$ cat src/rtl/uart_tx_param.sv
// UART transmitter with a FIFO in front of it. Frame settings are latched per frame at START.
// Start bit appears two edges after a write into an empty idle FIFO; tx_ready deasserts when full.
module uart_tx_param #(
  parameter int CLK_FREQ   = 100_000_000,
  parameter int BAUD_RATE  = 9600,
  parameter int DATA_BITS  = 8,
  parameter int FIFO_DEPTH = 16
) (
  input  logic                          clk,
  input  logic                          rst,
  input  logic [DATA_BITS-1:0]          tx_data,
  input  logic                          tx_valid,
  output logic                          tx_ready,
  input  logic [1:0]                    parity_mode,
  input  logic                          stop2,
  output logic                          uart_tx_pin,
  output logic                          tx_busy,
  output logic                          tx_done,
  output logic [$clog2(FIFO_DEPTH):0]   fifo_count
);
  localparam int BIT_CLKS = CLK_FREQ / BAUD_RATE;
  localparam int CW = (BIT_CLKS > 1) ? $clog2(BIT_CLKS) : 1;
  localparam int AW = $clog2(FIFO_DEPTH);
  localparam int BW = $clog2(DATA_BITS);
  localparam logic [AW:0] FULL_CNT = (AW+1)'(FIFO_DEPTH);

  typedef enum logic [2:0] {IDLE, START, DATA, PARITY, STOP} state_t;

  logic [DATA_BITS-1:0] mem_q [FIFO_DEPTH];
  logic [AW-1:0]        wr_ptr_q, rd_ptr_q;
  logic [AW:0]          count_q, count_d;
  logic                 ready_q, avail_q;
  logic                 push, pop;
  logic [DATA_BITS-1:0] head;

  state_t               state_q, state_d;
  logic [CW-1:0]        cnt_q, cnt_d;
  logic [BW-1:0]        bit_q, bit_d;
  logic [DATA_BITS-1:0] sh_q, sh_d;
  logic                 par_q, par_d, par_en_q, par_en_d, stop2_q, stop2_d;
  logic                 stop_sec_q, stop_sec_d, pin_q, pin_d, done_q, done_d;
  logic                 bit_end, launch;

  assign push = tx_valid && ready_q;
  assign head = mem_q[rd_ptr_q];

  always_comb begin
    count_d = count_q;
    if (push && !pop)      count_d = count_q + (AW+1)'(1);
    else if (!push && pop) count_d = count_q - (AW+1)'(1);
  end

  always_ff @(posedge clk) begin
    if (push) mem_q[wr_ptr_q] <= tx_data;
  end

  // avail_q delays the idle launch by one clock so the start bit lands at write edge + 2.
  always_ff @(posedge clk) begin
    if (rst) begin
      wr_ptr_q <= '0;
      rd_ptr_q <= '0;
      count_q  <= '0;
      ready_q  <= 1'b1;
      avail_q  <= 1'b0;
    end else begin
      if (push) wr_ptr_q <= wr_ptr_q + AW'(1);
      if (pop)  rd_ptr_q <= rd_ptr_q + AW'(1);
      count_q <= count_d;
      ready_q <= (count_d != FULL_CNT);
      avail_q <= (count_q != '0);
    end
  end

  assign bit_end = (cnt_q == CW'(BIT_CLKS-1));

  always_comb begin
    state_d    = state_q;
    cnt_d      = bit_end ? '0 : cnt_q + CW'(1);
    bit_d      = bit_q;
    sh_d       = sh_q;
    par_d      = par_q;
    par_en_d   = par_en_q;
    stop2_d    = stop2_q;
    stop_sec_d = stop_sec_q;
    pin_d      = pin_q;
    done_d     = 1'b0;
    launch     = 1'b0;
    case (state_q)
      IDLE: begin
        cnt_d = '0;
        pin_d = 1'b1;
        if (avail_q && count_q != '0) launch = 1'b1;
      end
      START: if (bit_end) begin
        state_d = DATA;
        bit_d   = '0;
        pin_d   = sh_q[0];
      end
      DATA: if (bit_end) begin
        if (bit_q == BW'(DATA_BITS-1)) begin
          state_d    = par_en_q ? PARITY : STOP;
          pin_d      = par_en_q ? par_q : 1'b1;
          stop_sec_d = 1'b0;
        end else begin
          bit_d = bit_q + BW'(1);
          sh_d  = sh_q >> 1;
          pin_d = sh_q[1];
        end
      end
      PARITY: if (bit_end) begin
        state_d    = STOP;
        pin_d      = 1'b1;
        stop_sec_d = 1'b0;
      end
      STOP: if (bit_end) begin
        if (stop2_q && !stop_sec_q) begin
          stop_sec_d = 1'b1;
        end else begin
          done_d = 1'b1;
          if (count_q != '0) launch = 1'b1;
          else begin
            state_d = IDLE;
            pin_d   = 1'b1;
          end
        end
      end
      default: state_d = IDLE;
    endcase
    if (launch) begin
      state_d  = START;
      cnt_d    = '0;
      pin_d    = 1'b0;
      sh_d     = head;
      par_d    = (^head) ^ (parity_mode == 2'b10);
      par_en_d = parity_mode[0] ^ parity_mode[1];
      stop2_d  = stop2;
    end
  end

  assign pop = launch;

  always_ff @(posedge clk) begin
    if (rst) begin
      state_q    <= IDLE;
      cnt_q      <= '0;
      bit_q      <= '0;
      sh_q       <= '0;
      par_q      <= 1'b0;
      par_en_q   <= 1'b0;
      stop2_q    <= 1'b0;
      stop_sec_q <= 1'b0;
      pin_q      <= 1'b1;
      done_q     <= 1'b0;
    end else begin
      state_q    <= state_d;
      cnt_q      <= cnt_d;
      bit_q      <= bit_d;
      sh_q       <= sh_d;
      par_q      <= par_d;
      par_en_q   <= par_en_d;
      stop2_q    <= stop2_d;
      stop_sec_q <= stop_sec_d;
      pin_q      <= pin_d;
      done_q     <= done_d;
    end
  end

  assign uart_tx_pin = pin_q;
  assign tx_busy     = (state_q != IDLE);
  assign tx_done     = done_q;
  assign tx_ready    = ready_q;
  assign fifo_count  = count_q;
endmodule

$ cat config.mk
export PLATFORM = ihp-sg13g2
export DESIGN_NAME = uart_tx_param
export DESIGN_NICKNAME = d
export VERILOG_FILES = /design/src/rtl/uart_tx_param.sv
export SDC_FILE = /design/constraint.sdc
export NUM_CORES = 1
export LEC_CHECK = 0
export ABC_AREA = 0
export BUFFER_PORTS_ARGS = -buffer_cell sg13g2_buf_2
export CORE_MARGIN = 20
export CORE_UTILIZATION = 55
export DETAILED_ROUTE_END_ITERATION = 16
export GPL_TIMING_DRIVEN = 1
export PLACE_DENSITY = 0.76
export SETUP_SLACK_MARGIN = 0.3
export SYNTH_ARGS = -nofsm -noshare
export SYNTH_HDL_FRONTEND = slang
export SYNTH_SLANG_ARGS = --single-unit
$ cat constraint.sdc
create_clock -name clk -period 1.45 [get_ports clk]
set_input_delay 0.0725 -clock clk [delete_from_list [all_inputs] [get_ports clk]]
set_output_delay 0.0725 -clock clk [all_outputs]
set_load 0.02 [all_outputs]
Yosys cells after proc, flatten, opt, wreduce, memory -nomap -nowiden
Memory sizes are Yosys's and may differ from the RTL's. A register that Yosys moved wholly into a read port is not among the register bits.
Cells that the tools add are included.
{"block": "totals", "output_inout_bits": 9, "ram_bits": 128, "latchBits": 0, "register_bits": 49, "inputBits": 14, "rom_bits": 0, "n_memories": 1, "word_cells": 126}
{"block": "classes", "add_sub_neg": 6, "n_shift": 0, "div_mod_pow": 0, "n_lt_le_gt_ge": 0, "n_reduce_logical": 26, "n_mux": 46, "mul": 0, "bitwise_logic": 5, "n_eq_ne": 26}
{"memory": "mem_q", "depth": 16, "word_bits": 8, "rd": 1, "rd_ports_with_merged_regs": 1, "write_ports": 1, "line": "29", "text": "logic [DATA_BITS-1:0] mem_q [FIFO_DEPTH];"}
{"cell": "$mux 3", "count": 11}
{"cell": "$mux 8", "count": 4}
{"cell": "$mux 1", "count": 22}
{"cell": "$ne 2x2->1 const B", "count": 11}
{"cell": "$ne 3x3->1 const B", "count": 7}
{"cell": "$reduce_and 8->1", "count": 2}
{"cell": "$pmux 3 s5", "count": 1}
{"cell": "$add 14x1->14 const B", "count": 1}
{"cell": "$eq 14x14->1 const B", "count": 1}
{"cell": "$mux 5", "count": 2}
{"cell": "$add 4x1->4 const B", "count": 2}
{"cell": "$mux 4", "count": 2}
{"cell": "$reduce_xor 8->1", "count": 1}
{"cell": "$reduce_and 7->1", "count": 1}
{"cell": "$eq 3x2->1 const B", "count": 2}
{"cell": "$eq 3x3->1 const B", "count": 2}
{"cell": "$pmux 3 s2", "count": 1}
{"cell": "$reduce_and 6->1", "count": 1}
{"cell": "$reduce_bool 2->1", "count": 3}
{"cell": "$reduce_bool 3->1", "count": 2}
{"cell": "$reduce_bool 6->1", "count": 1}
{"cell": "$add 5x1->5 const B", "count": 1}
{"cell": "$logic_and 1x1->1", "count": 5}
{"cell": "$ne 5x5->1 const B", "count": 1}
{"cell": "17 further kinds", "count": 22}

Logic depth before layout (Yosys ltp)
Gate-level depths: netlist (run 1).
{"block": "logic_depth", "word_depth": 9, "ltp_mapped": 11, "ltp_nobuf": 8}

Worst setup path before layout (run 1)
No wires, ideal clock.
{"block": "synth_timing", "kind": "register -> register", "start": "reg (tool-made name)", "end": "reg par_q", "n_path_buf": 2, "setup_ns": 0.120, "slack_ns": 0.015, "path_stages_with_launch": 11, "arrival_time_ns": 1.315, "required_time_ns": 1.330, "synth_period_minus_slack_ns": 1.435, "path_cell_list": "dfrbpq_1 buf_8 buf_16 mux4_1 a22oi_1 nand3_1 xnor2_1 xnor2_1 xnor2_1 or4_1 nand3_1"}
{"element": "end signal: assignment", "line": "159", "text": "par_q <= par_d;"}
{"element": "end: declaration", "line": "40", "text": "logic par_q, par_d, par_en_q, par_en_d, stop2_q, stop2_d;"}

==> impl_metrics.py, run 1 <==
metrics = {
    "power": {
        "p_per_area_nw_per_um2": 703.3,
        "vdd_drop_max_mv": 5.780,
        "clkPwrFrac_pct": 34.3,
        "leakagePower_nw": 665.6,
        "p_sw_share_pct": 18.27,
        "power.switching_mw": 2.601,
        "combPwrFrac_pct": 12.3,
        "seqPwrFrac_pct": 53.4,
        "power.internal_mw": 11.64,
    },
    "sta": {
        "slew_headroom_pct": 91.24,
        "slew_violations": 0,
        "fin_skew_ps": 8.872,
        "finalCritPeriodShare_pct": 107.2,
        "worst_pin_slew_ps": 219.6,
        "period_needed_ps": 1555,
        "drv_fanout": 1,
        "worst_slack_ps": -104.7,
        "rsz0062_at_grt": "true",
        "setup_violations": 19,
        "finalHoldViolCount": 0,
        "timing.fmax_mhz": 643.2,
    },
    "clocking": {
        "htreeDepth": 5,
        "clk_pin_slew_worst_paths_ps": 30,
        "clk_path_buf_depth": 3,
        "cts_root_buffer": "buf_8",
        "insertion_delay_ps": 380,
        "cts_made_buffers": 49,
        "cts_tree": "done",
        "clkSinkCount": 181,
    },
    "routing": {
        "routed_wl_mm": 28.51,
        "firstDrtPassIters": 4,
        "drt_iter0_drc": 320,
        "route.metal4.wl_um": 983,
        "routedWlPerCell_um": 27.95,
        "vias_per_cell": 5.909,
        "wl_metal2_mm": 15.74,
        "drcViolationCount": 0,
        "vias": 6027,
        "ant_nets": 0,
        "wl_metal3_mm": 11.78,
    },
    "cells_and_area": {
        "final_util_pct": 71.85,
        "fin_area_um2": 20250,
        "fill_cells": 1092,
        "layout-drive-gt1-share_pct": 19.80,
        "fin_nets": 1025,
        "mostFrequentLayoutCells": "181 x tiehi, 172 x dfrbpq_1, 131 x mux2_1",
        "syn_to_final_growth_pct": 27.94,
        "diodes": 0,
        "final_common_cell": "tiehi",
    },
    "setup_path": {
        "end_kind": "flop",
        "path_class": "flop to flop",
        "path_cells": "buf_4, buf_8, mux4_1, mux4_1, xnor2_1, xnor2_1, or4_1, nand3_1",
        "max_stage_delay_ps": 240,
        "arrival_ps": 1810,
        "path_max_fanout": 8,
        "crit_required_ps": 1710,
        "r2r_slack_ps": -100,
        "slowest_stage": "mux4_1",
        "worstSetupStartpointType": "flop",
    },
    "grt": {
        "grt_max_degree": 17,
        "antenna_found_initial": 0,
        "grt_pass1_wl_mm": 43.68,
        "grt_pass1_vias": 6286,
        "track_usage_pct": 8.551,
        "grt-ovfl-total": 0,
    },
    "flow_run": {
        "cap_violations": 0,
    },
    "floorplan": {
        "tapCellCount": 0,
        "rows": 44,
        "die_h_um": 209.6,
        "start_util_pct": 56.16,
        "io_pins": 23,
        "die_x_um": 209.6,
        "core_area_um2": 28180,
        "design.die.area_um2": 43950,
    },
    "synthesis": {
        "synth-warning-count": 1,
        "synth_cells": 673,
        "ys_seq_area_share_pct": 56.03,
        "yosys_register_bits": 181,
        "syn_area_per_cell_um2": 23.52,
        "synth_area_um2": 15830,
        "yosysUniqueCellTypes": 35,
    },
    "placement": {
        "portBuffers": 22,
        "placed_area_um2": 17510,
        "dp_hpwl_mm": 19.31,
        "place.gp.congestion": 0.5051,
    },
    "status": {
        "violations": "fanout limit, setup timing",
        "status": "complete, but fails checks",
    },
    "min_path": {
        "hold_class": "input pin to flop",
    },
}
-- final timing paths --
kind / from / endpoint / cells past startpoint
hold / removal: parity_mode[0] / par_en_q$_SDFFE_PP0P_ / 4
setup reg to reg: flop / par_q$_SDFFE_PP0P_ / 8
hold reg to reg: cnt_q[0]$_SDFF_PP0_ / cnt_q[0]$_SDFF_PP0_ / 1
setup / recovery: flop / par_q$_SDFFE_PP0P_ / 8
-- flip-flops by register name, summed over array words and instances, names as in the netlist, 3 cells and up, named ones only --
register    count
bit_q           3
state_q         3
cnt_q          14
sh_q            8
wr_ptr_q        4
fifo_count      5
mem_q         128
rd_ptr_q        4
-- per-stage QoR --
step | setup slack, ps | hold slack (ps) | cells | power, mW | setup TNS (ps)
5_1_grt | -186.2 | 25.47 | 1020 | 14.66 | -3971
4_1_cts | -60.33 | -49.45 | 1012 | 14.14 | -271.1
2_1_floorplan | 27.29 | 171.4 | 853 | 8.725 | 0
3_5_place_dp | -139.3 | 254.7 | 904 | 9.097 | -1096
3_3_place_gp | -129.3 | 241.6 | 904 | 9.046 | -849.7
6_report | -104.7 | 19.78 | 1020 | 14.24 | -994.3
-- per-layer routing --
metal / global-route usage, % / up-vias / part of all wire [%]
Metal5: 0 / - / 0.014
Metal4: 0 / 2 / 3.4
Metal3: 12.91 / 161 / 41
Metal2: 22.35 / 2782 / 55
Metal1: - / 3082 / -
-- critical path: cells and delay by family (launching register included) --
family | cells | cell delay, ps
DFF | 1 | 220
buffers and inverters | 2 | 270
xor gates and xnor gates | 2 | 250
and+or+nand+nor | 2 | 230
muxes | 2 | 480
-- layout make-up --
| cell class | count | area (µm²) | area share [%] |
|---|---|---|---|
| Timing Repair Buffer | 173 | 2023 | 9.991 |
| Inverter | 17 | 94.35 | 0.4659 |
| Sequential cell | 181 | 8883 | 43.87 |
| Multi-Input combinational cell | 408 | 6370 | 31.46 |
| Tie cell | 181 | 1314 | 6.487 |
| Clock inverter | 11 | 59.88 | 0.2957 |
| Clock buffer | 49 | 1504 | 7.428 |
-- Yosys cell counts --
library cell / count / area, µm²
xor2_1: 10 / 145.2
a21oi_1: 25 / 226.8
xnor2_1: 21 / 304.8
or2_1: 3 / 27.22
buf_4: 12 / 174.2
nand3_1: 21 / 190.5
nor4_1: 8 / 87.09
nor2_1: 51 / 370.1
nand3b_1: 5 / 63.50
buf_1: 41 / 297.6
or4_2: 1 / 16.33
nor2_2: 3 / 32.66
nor2b_1: 5 / 45.36
nor4_2: 3 / 65.32
and4_2: 1 / 16.33
inv_1: 17 / 92.53
nor3_1: 9 / 81.65
nand2b_1: 4 / 36.29
o21ai_1: 13 / 117.9
and2_1: 5 / 45.36
mux4_1: 36 / 1372
or3_1: 1 / 12.70
and4_1: 1 / 14.52
tiehi: 1 / 7.258
nand4_1: 6 / 65.32
a22oi_1: 14 / 151.9
nand2_2: 1 / 10.89
buf_8: 8 / 188.7
dfrbpq_1: 181 / 8867
and3_1: 3 / 38.10
or4_1: 1 / 14.52
nand2_1: 26 / 188.7
buf_16: 1 / 45.36
buf_2: 4 / 36.29
mux2_1: 131 / 2377
-- power groups by stage --
stage / sequential [mW] / clock (mW) / combinational (mW)
floorplan: 7.58 / 0 / 1.14
global placement: 7.64 / 0 / 1.41
detailed placement: 7.65 / 0 / 1.44
CTS: 7.60 / 4.91 / 1.63
global route: 7.64 / 5.15 / 1.88
finish: 7.61 / 4.89 / 1.75
-- cell families after synthesis --
| kind of cell | Yosys count | synth area share [%] |
|---|---|---|
| AND/OR/NAND/NOR | 158 | 8.988 |
| AO/OA/AOI/OAI | 52 | 3.138 |
| buffers and inverters | 83 | 5.274 |
| other | 1 | 0.04586 |
| flip-flops | 181 | 56.03 |
| multiplexers | 167 | 23.69 |
| XOR/XNOR | 31 | 2.843 |
-- timing repair --
action	in CTS	in global routing
setup endpoints to repair	139	161
setup buffers	34	7
pin swaps	29	36
hold buffers	14	1
gates resized for setup	66	45
endpoints found under the hold margin	25	1
gates cloned	0	0
No activity file was read; power rests on OpenSTA's default activity.
==> run 2, diff against run 1 <==
- GPL_TIMING_DRIVEN: 1 -> 0
==> run 2 against run 1 <==
The flow still finishes with violations (fanout limit, setup timing). Sequential power is essentially flat. Via count grew 4.5%. Design area grew 6.2%. First-iteration DRC count grew 20%. Critical path type unchanged.
==> impl_metrics.py, run 2 (synthesized netlist as in run 1, its figures left out) <==
metrics = {
    "setup_path": {
        "crit_required_ps": 1700,
        "path_class": "flop to flop",
        "end_kind": "flop",
        "arrival_ps": 2060,
        "path_max_fanout": 8,
        "crit_family": "buffers and inverters",
        "path_cells": "buf_2, buf_2, nor2_2, a22oi_1, nand3_1, buf_1, buf_1, buf_1, buf_1, buf_2, buf_1, buf_1, a22oi_1, a21oi_1",
        "worstSetupStartpointType": "flop",
        "slowest_stage": "buf_2",
        "path_buf_inv": 9,
        "crit_top_cell": "buf_1",
        "max_stage_delay_ps": 210,
        "r2r-end": "sh_q[2]$_SDFFE_PP0P_",
        "r2r_slack_ps": -360,
        "reg2reg_depth": 14,
    },
    "power": {
        "combPwrFrac_pct": 14.7,
        "p_sw_share_pct": 18.79,
        "vdd_drop_max_mv": 6.666,
        "power.switching_mw": 2.748,
        "seqPwrFrac_pct": 51.9,
        "power.internal_mw": 11.88,
        "p_per_area_nw_per_um2": 680.2,
        "clkPwrFrac_pct": 33.4,
        "leakagePower_nw": 628.4,
    },
    "cells_and_area": {
        "final_common_cell": "tiehi",
        "fin_nets": 1044,
        "largest_reg_flops": 128,
        "mostFrequentLayoutCells": "181 x tiehi, 174 x dfrbpq_1, 131 x mux2_1",
        "layout-drive-gt1-share_pct": 23.29,
        "diodes": 0,
        "fin_area_um2": 21510,
        "stdcell_count": 1039,
        "syn_to_final_growth_pct": 35.88,
        "reg_top3": "mem_q: 128 flops, cnt_q: 14 flops, sh_q: 8 flops",
        "top_register": "mem_q",
    },
    "routing": {
        "firstDrtPassIters": 4,
        "drt_iter0_drc": 383,
        "vias": 6301,
        "routedWlPerCell_um": 30.44,
        "vias_per_cell": 6.064,
        "drcViolationCount": 0,
        "ant_nets": 0,
        "routed_wl_mm": 31.63,
    },
    "grt": {
        "grt-ovfl-total": 0,
        "grt_pass1_vias": 6437,
        "grt_pass1_wl_mm": 45.99,
        "antenna_found_initial": 0,
        "grt_max_degree": 17,
        "track_usage_pct": 9.065,
    },
    "sta": {
        "setup_tns_ps": -4781,
        "whs_ps": 130.3,
        "rsz0062_at_grt": "true",
        "setup_violations": 46,
        "drv_fanout": 1,
        "worst_pin_slew_ps": 292.5,
        "slew_headroom_pct": 88.33,
        "timing.fmax_mhz": 553.4,
        "finalCritPeriodShare_pct": 124.6,
        "slew_violations": 0,
        "finalHoldViolCount": 0,
        "fin_skew_ps": 7.132,
        "worst_slack_ps": -357.0,
        "period_needed_ps": 1807,
    },
    "floorplan": {
        "design.die.area_um2": 43950,
        "io_pins": 23,
        "rows": 44,
        "start_util_pct": 56.16,
        "tapCellCount": 0,
        "die_h_um": 209.6,
        "die_x_um": 209.6,
        "core_area_um2": 28180,
    },
    "clocking": {
        "cts_tree": "done",
        "clk_pin_slew_worst_paths_ps": 30,
        "clkSinkCount": 181,
        "insertion_delay_ps": 370,
        "cts_root_buffer": "buf_8",
        "cts_made_buffers": 49,
        "clk_path_buf_depth": 3,
        "htreeDepth": 5,
    },
    "min_path": {
        "hold_end": "fifo_count[0]$_SDFF_PP0_",
        "hold_class": "input pin to flop",
        "worst_hold_startpoint": "tx_valid",
        "min_path_cells": 6,
    },
    "placement": {
        "dp_hpwl_mm": 19.59,
        "post-place-ws_ps": -1079,
        "dp_cells": 897,
        "place.gp.congestion": 0.5045,
        "placed_area_um2": 17630,
        "portBuffers": 13,
    },
    "status": {
        "status": "complete, but fails checks",
        "violations": "fanout limit, setup timing",
    },
    "flow_run": {
        "cap_violations": 0,
    },
}
-- run 2: cell types whose count changed in the layout (fill, tap and decap cells not counted), sizes merged --
| cell | delta |
|---|---|
| buf | +21 |
| dlygate4sd3 | -2 |
-- run 2: worst max path at each step --
stage | slack (ps) | cells after the start | endpoint
after floorplan | 30 | 10 | par_q$_SDFFE_PP0P_
after global placement | -250 | 10 | par_q$_SDFFE_PP0P_
after detailed placement | -1080 | 11 | par_q$_SDFFE_PP0P_
after CTS | -280 | 11 | par_q$_SDFFE_PP0P_
after global routing | -390 | 15 | sh_q[2]$_SDFFE_PP0P_
final | -360 | 14 | sh_q[2]$_SDFFE_PP0P_
-- run 2: tightest hold or removal path, stage by stage --
cell and delay (ps):
buf_2 60, nand2_1 50, buf_4 80, xnor2_1 90, xnor2_1 90, nor2_1 30
-- run 2: timing repair --
item                                    4_1_cts  5_1_grt
hold buffers                                 13        0
setup buffers                                48       21
endpoints found under the setup margin      178      175
resized for setup                           158       57
pin swaps                                    39       43
endpoints found under the hold margin        51        0
-- run 2: per-stage QoR --
stage / util [%] / power (mW)
floorplan: - / 8.725
global placement: 61.76 / 9.043
detailed placement: 62.55 / 9.142
CTS: 74.14 / 14.39
global route: 76.31 / 15.00
finish: 76.31 / 14.63
-- run 2: cell type report --
cell class	instances	area, µm²
fillers	997	6675
clock inverters	11	59.88
plain buffers	66	1174
flip-flops and latches	181	8880
multi-input cells	408	6456
inverters	17	94.35
repair buffers	126	2025
clock buffers	49	1504
tie cells	181	1314
-- run 2: power groups by stage --
stage | logic, mW | registers, mW | clock network (mW)
floorplan | 1.14 | 7.58 | 0
global placement | 1.44 | 7.60 | 0
detailed placement | 1.51 | 7.63 | 0
CTS | 1.91 | 7.58 | 4.91
global route | 2.26 | 7.61 | 5.13
finish | 2.15 | 7.59 | 4.88
-- run 2: layer usage --
| layer | routed length (µm) | GRT usage, % | share of wire (%) | vias to the layer above |
|---|---|---|---|---|
| Metal4 | 1597 | 0.5525 | 5.0 | 0 |
| Metal3 | 11640 | 12.56 | 37 | 207 |
| Metal2 | 18390 | 24.60 | 58 | 2978 |
| Metal5 | 0 | 0 | 0 | - |
| Metal1 | - | - | - | 3116 |
==> run 3, diff against run 2 <==
--- a/constraint.sdc
+++ b/constraint.sdc
@@ -3,2 +3,2 @@
 set_output_delay 0.0725 -clock clk [all_outputs]
-set_load 0.02 [all_outputs]
+set_load 0.1 [all_outputs]
==> run 3 against run 2 <==
The run still ends with fanout limit, setup timing unresolved. Critical path depth fell by 3. Flip-flop and latch count did not move. Cell count fell by 1.6%. Via count fell by 3.6%. Wire length fell by 4.0%. Worst hold slack improved by 44 ps. Die area did not move. Sequential share of layout area rose by 0.13 points.
==> impl_metrics.py, run 3 (synthesized netlist as in run 1, its figures left out) <==
metrics = {
    "min_path": {
        "min_path_cells": 6,
        "hold_class": "input pin to flop",
        "hold_end": "wr_ptr_q[1]$_SDFFE_PP0P_",
        "worst_hold_startpoint": "tx_valid",
    },
    "routing": {
        "drcViolationCount": 0,
        "ant_nets": 0,
        "routed_wl_mm": 30.37,
        "firstDrtPassIters": 5,
        "routedWlPerCell_um": 29.72,
        "vias": 6077,
        "vias_per_cell": 5.946,
        "drt_iter0_drc": 339,
    },
    "sta": {
        "setup_tns_ps": -7970,
        "setup_violations": 47,
        "timing.fmax_mhz": 586.5,
        "slew_violations": 0,
        "finalHoldViolCount": 0,
        "fin_skew_ps": 5.236,
        "drv_fanout": 1,
        "worst_slack_ps": -255.0,
        "finalCritPeriodShare_pct": 117.6,
        "slew_headroom_pct": 88.62,
        "worst_pin_slew_ps": 285.3,
        "rsz0062_at_grt": "true",
        "period_needed_ps": 1705,
    },
    "power": {
        "power_mw": 14.73,
        "leakagePower_nw": 631.2,
        "vdd_drop_max_mv": 6.804,
        "p_per_area_nw_per_um2": 686.2,
    },
    "grt": {
        "grt_pass1_vias": 6271,
        "grt_max_degree": 17,
        "grt-ovfl-total": 0,
        "grt_pass1_wl_mm": 45.02,
        "antenna_found_initial": 0,
        "track_usage_pct": 8.887,
    },
    "setup_path": {
        "worstSetupStartpointType": "flop",
        "end_kind": "flop",
        "path_buf_inv": 3,
        "r2r_slack_ps": -260,
        "crit_top_cell": "xnor2_1",
        "r2r-end": "par_q$_SDFFE_PP0P_",
        "max_stage_delay_ps": 280,
        "crit_family": "simple AND/OR/NAND/NOR gates",
        "path_cells": "buf_8, buf_16, buf_1, mux4_1, nand2_1, nand3_1, xnor2_1, xnor2_1, xnor2_1, or4_1, nand3_1",
        "crit_required_ps": 1700,
        "slowest_stage": "mux4_1",
        "path_max_fanout": 5,
        "reg2reg_depth": 11,
        "path_class": "flop to flop",
        "arrival_ps": 1960,
    },
    "placement": {
        "portBuffers": 13,
        "post-place-ws_ps": -1034,
        "dp_cells": 897,
        "placed_area_um2": 17830,
        "place.gp.congestion": 0.5077,
        "dp_hpwl_mm": 19.67,
    },
    "cells_and_area": {
        "fill_cells": 1002,
        "fin_area_um2": 21460,
        "fin_nets": 1026,
        "diodes": 0,
        "syn_to_final_growth_pct": 35.58,
        "final_common_cell": "tiehi",
        "top_register": "mem_q",
        "mostFrequentLayoutCells": "181 x tiehi, 169 x dfrbpq_1, 131 x mux2_1",
        "reg_top3": "mem_q: 128 flops, cnt_q: 14 flops, sh_q: 8 flops",
        "largest_reg_flops": 128,
        "stdcell_count": 1022,
        "layout-drive-gt1-share_pct": 24.36,
    },
    "status": {
        "status": "complete, but fails checks",
        "violations": "fanout limit, setup timing",
    },
    "floorplan": {
        "core_area_um2": 28180,
        "die_h_um": 209.6,
        "die_x_um": 209.6,
        "start_util_pct": 56.16,
        "io_pins": 23,
        "design.die.area_um2": 43950,
        "rows": 44,
        "tapCellCount": 0,
    },
    "clocking": {
        "clk_pin_slew_worst_paths_ps": 30,
        "cts_root_buffer": "buf_8",
        "insertion_delay_ps": 370,
        "clk_path_buf_depth": 3,
        "cts_made_buffers": 49,
        "htreeDepth": 5,
        "clkSinkCount": 181,
        "cts_tree": "done",
    },
    "flow_run": {
        "cap_violations": 0,
    },
}
## run 3: layer usage
metal | global-route usage (%) | wire [µm] | up-vias
Metal1 | - | - | 3095
Metal2 | 24.19 | 17580 | 2800
Metal3 | 12.50 | 11530 | 178
Metal4 | 0.2210 | 1217 | 4
Metal5 | 0 | 39 | -
## run 3: cell type report
class	count	area (µm²)	share of cell area (%)
multi-input combinational	408	6488	30.24
inverter	17	101.6	0.4735
timing repair buffer	108	1931	8.996
clock inverter	11	59.88	0.2790
buffer	66	1165	5.428
tie	181	1314	6.122
clock buffer	50	1511	7.043
sequential	181	8889	41.42
## run 3: worst reg2reg max path: stages, from the launching register on
cell,delay (ps)
dfrbpq_2,190
buf_8,80
buf_16,70
buf_1,160
mux4_1,280
nand2_1,50
nand3_1,130
xnor2_1,140
xnor2_1,120
xnor2_1,130
or4_1,200
nand3_1,40
## run 3: worst max-delay path by stage
| stage | start | to | slack, ps | cells after the start |
|---|---|---|---|---|
| 2_1_floorplan | flop | par_q$_SDFFE_PP0P_ | 30 | 10 |
| 3_3_place_gp | flop | par_q$_SDFFE_PP0P_ | -250 | 10 |
| 3_5_place_dp | flop | par_q$_SDFFE_PP0P_ | -1030 | 11 |
| 4_1_cts | flop | par_q$_SDFFE_PP0P_ | -280 | 11 |
| 5_1_grt | flop | par_q$_SDFFE_PP0P_ | -360 | 12 |
| 6_report | flop | par_q$_SDFFE_PP0P_ | -260 | 11 |
## run 3: where the power goes
part	internal [mW]	total, mW	switching, mW
clock network	3.30	4.90	1.60
logic	1.21	2.23	1.01
registers	7.40	7.60	0.200
total	11.9	14.7	2.81
## run 3: repair_timing
item | CTS | global route
endpoints found under the setup margin | 178 | 160
pin swaps | 36 | 42
setup buffers | 42 | 10
hold buffers | 12 | 0
resized for setup | 128 | 68
cloned | 0 | 0
hold endpoints to repair | 49 | 0
## run 3: stage by stage
stage	utilization [%]	hold slack (ps)
after floorplan	-	171.4
after global placement	62.48	241.6
after detailed placement	63.28	226.1
after CTS	74.12	128.4
after global routing	76.15	152.3
final	76.15	174.2
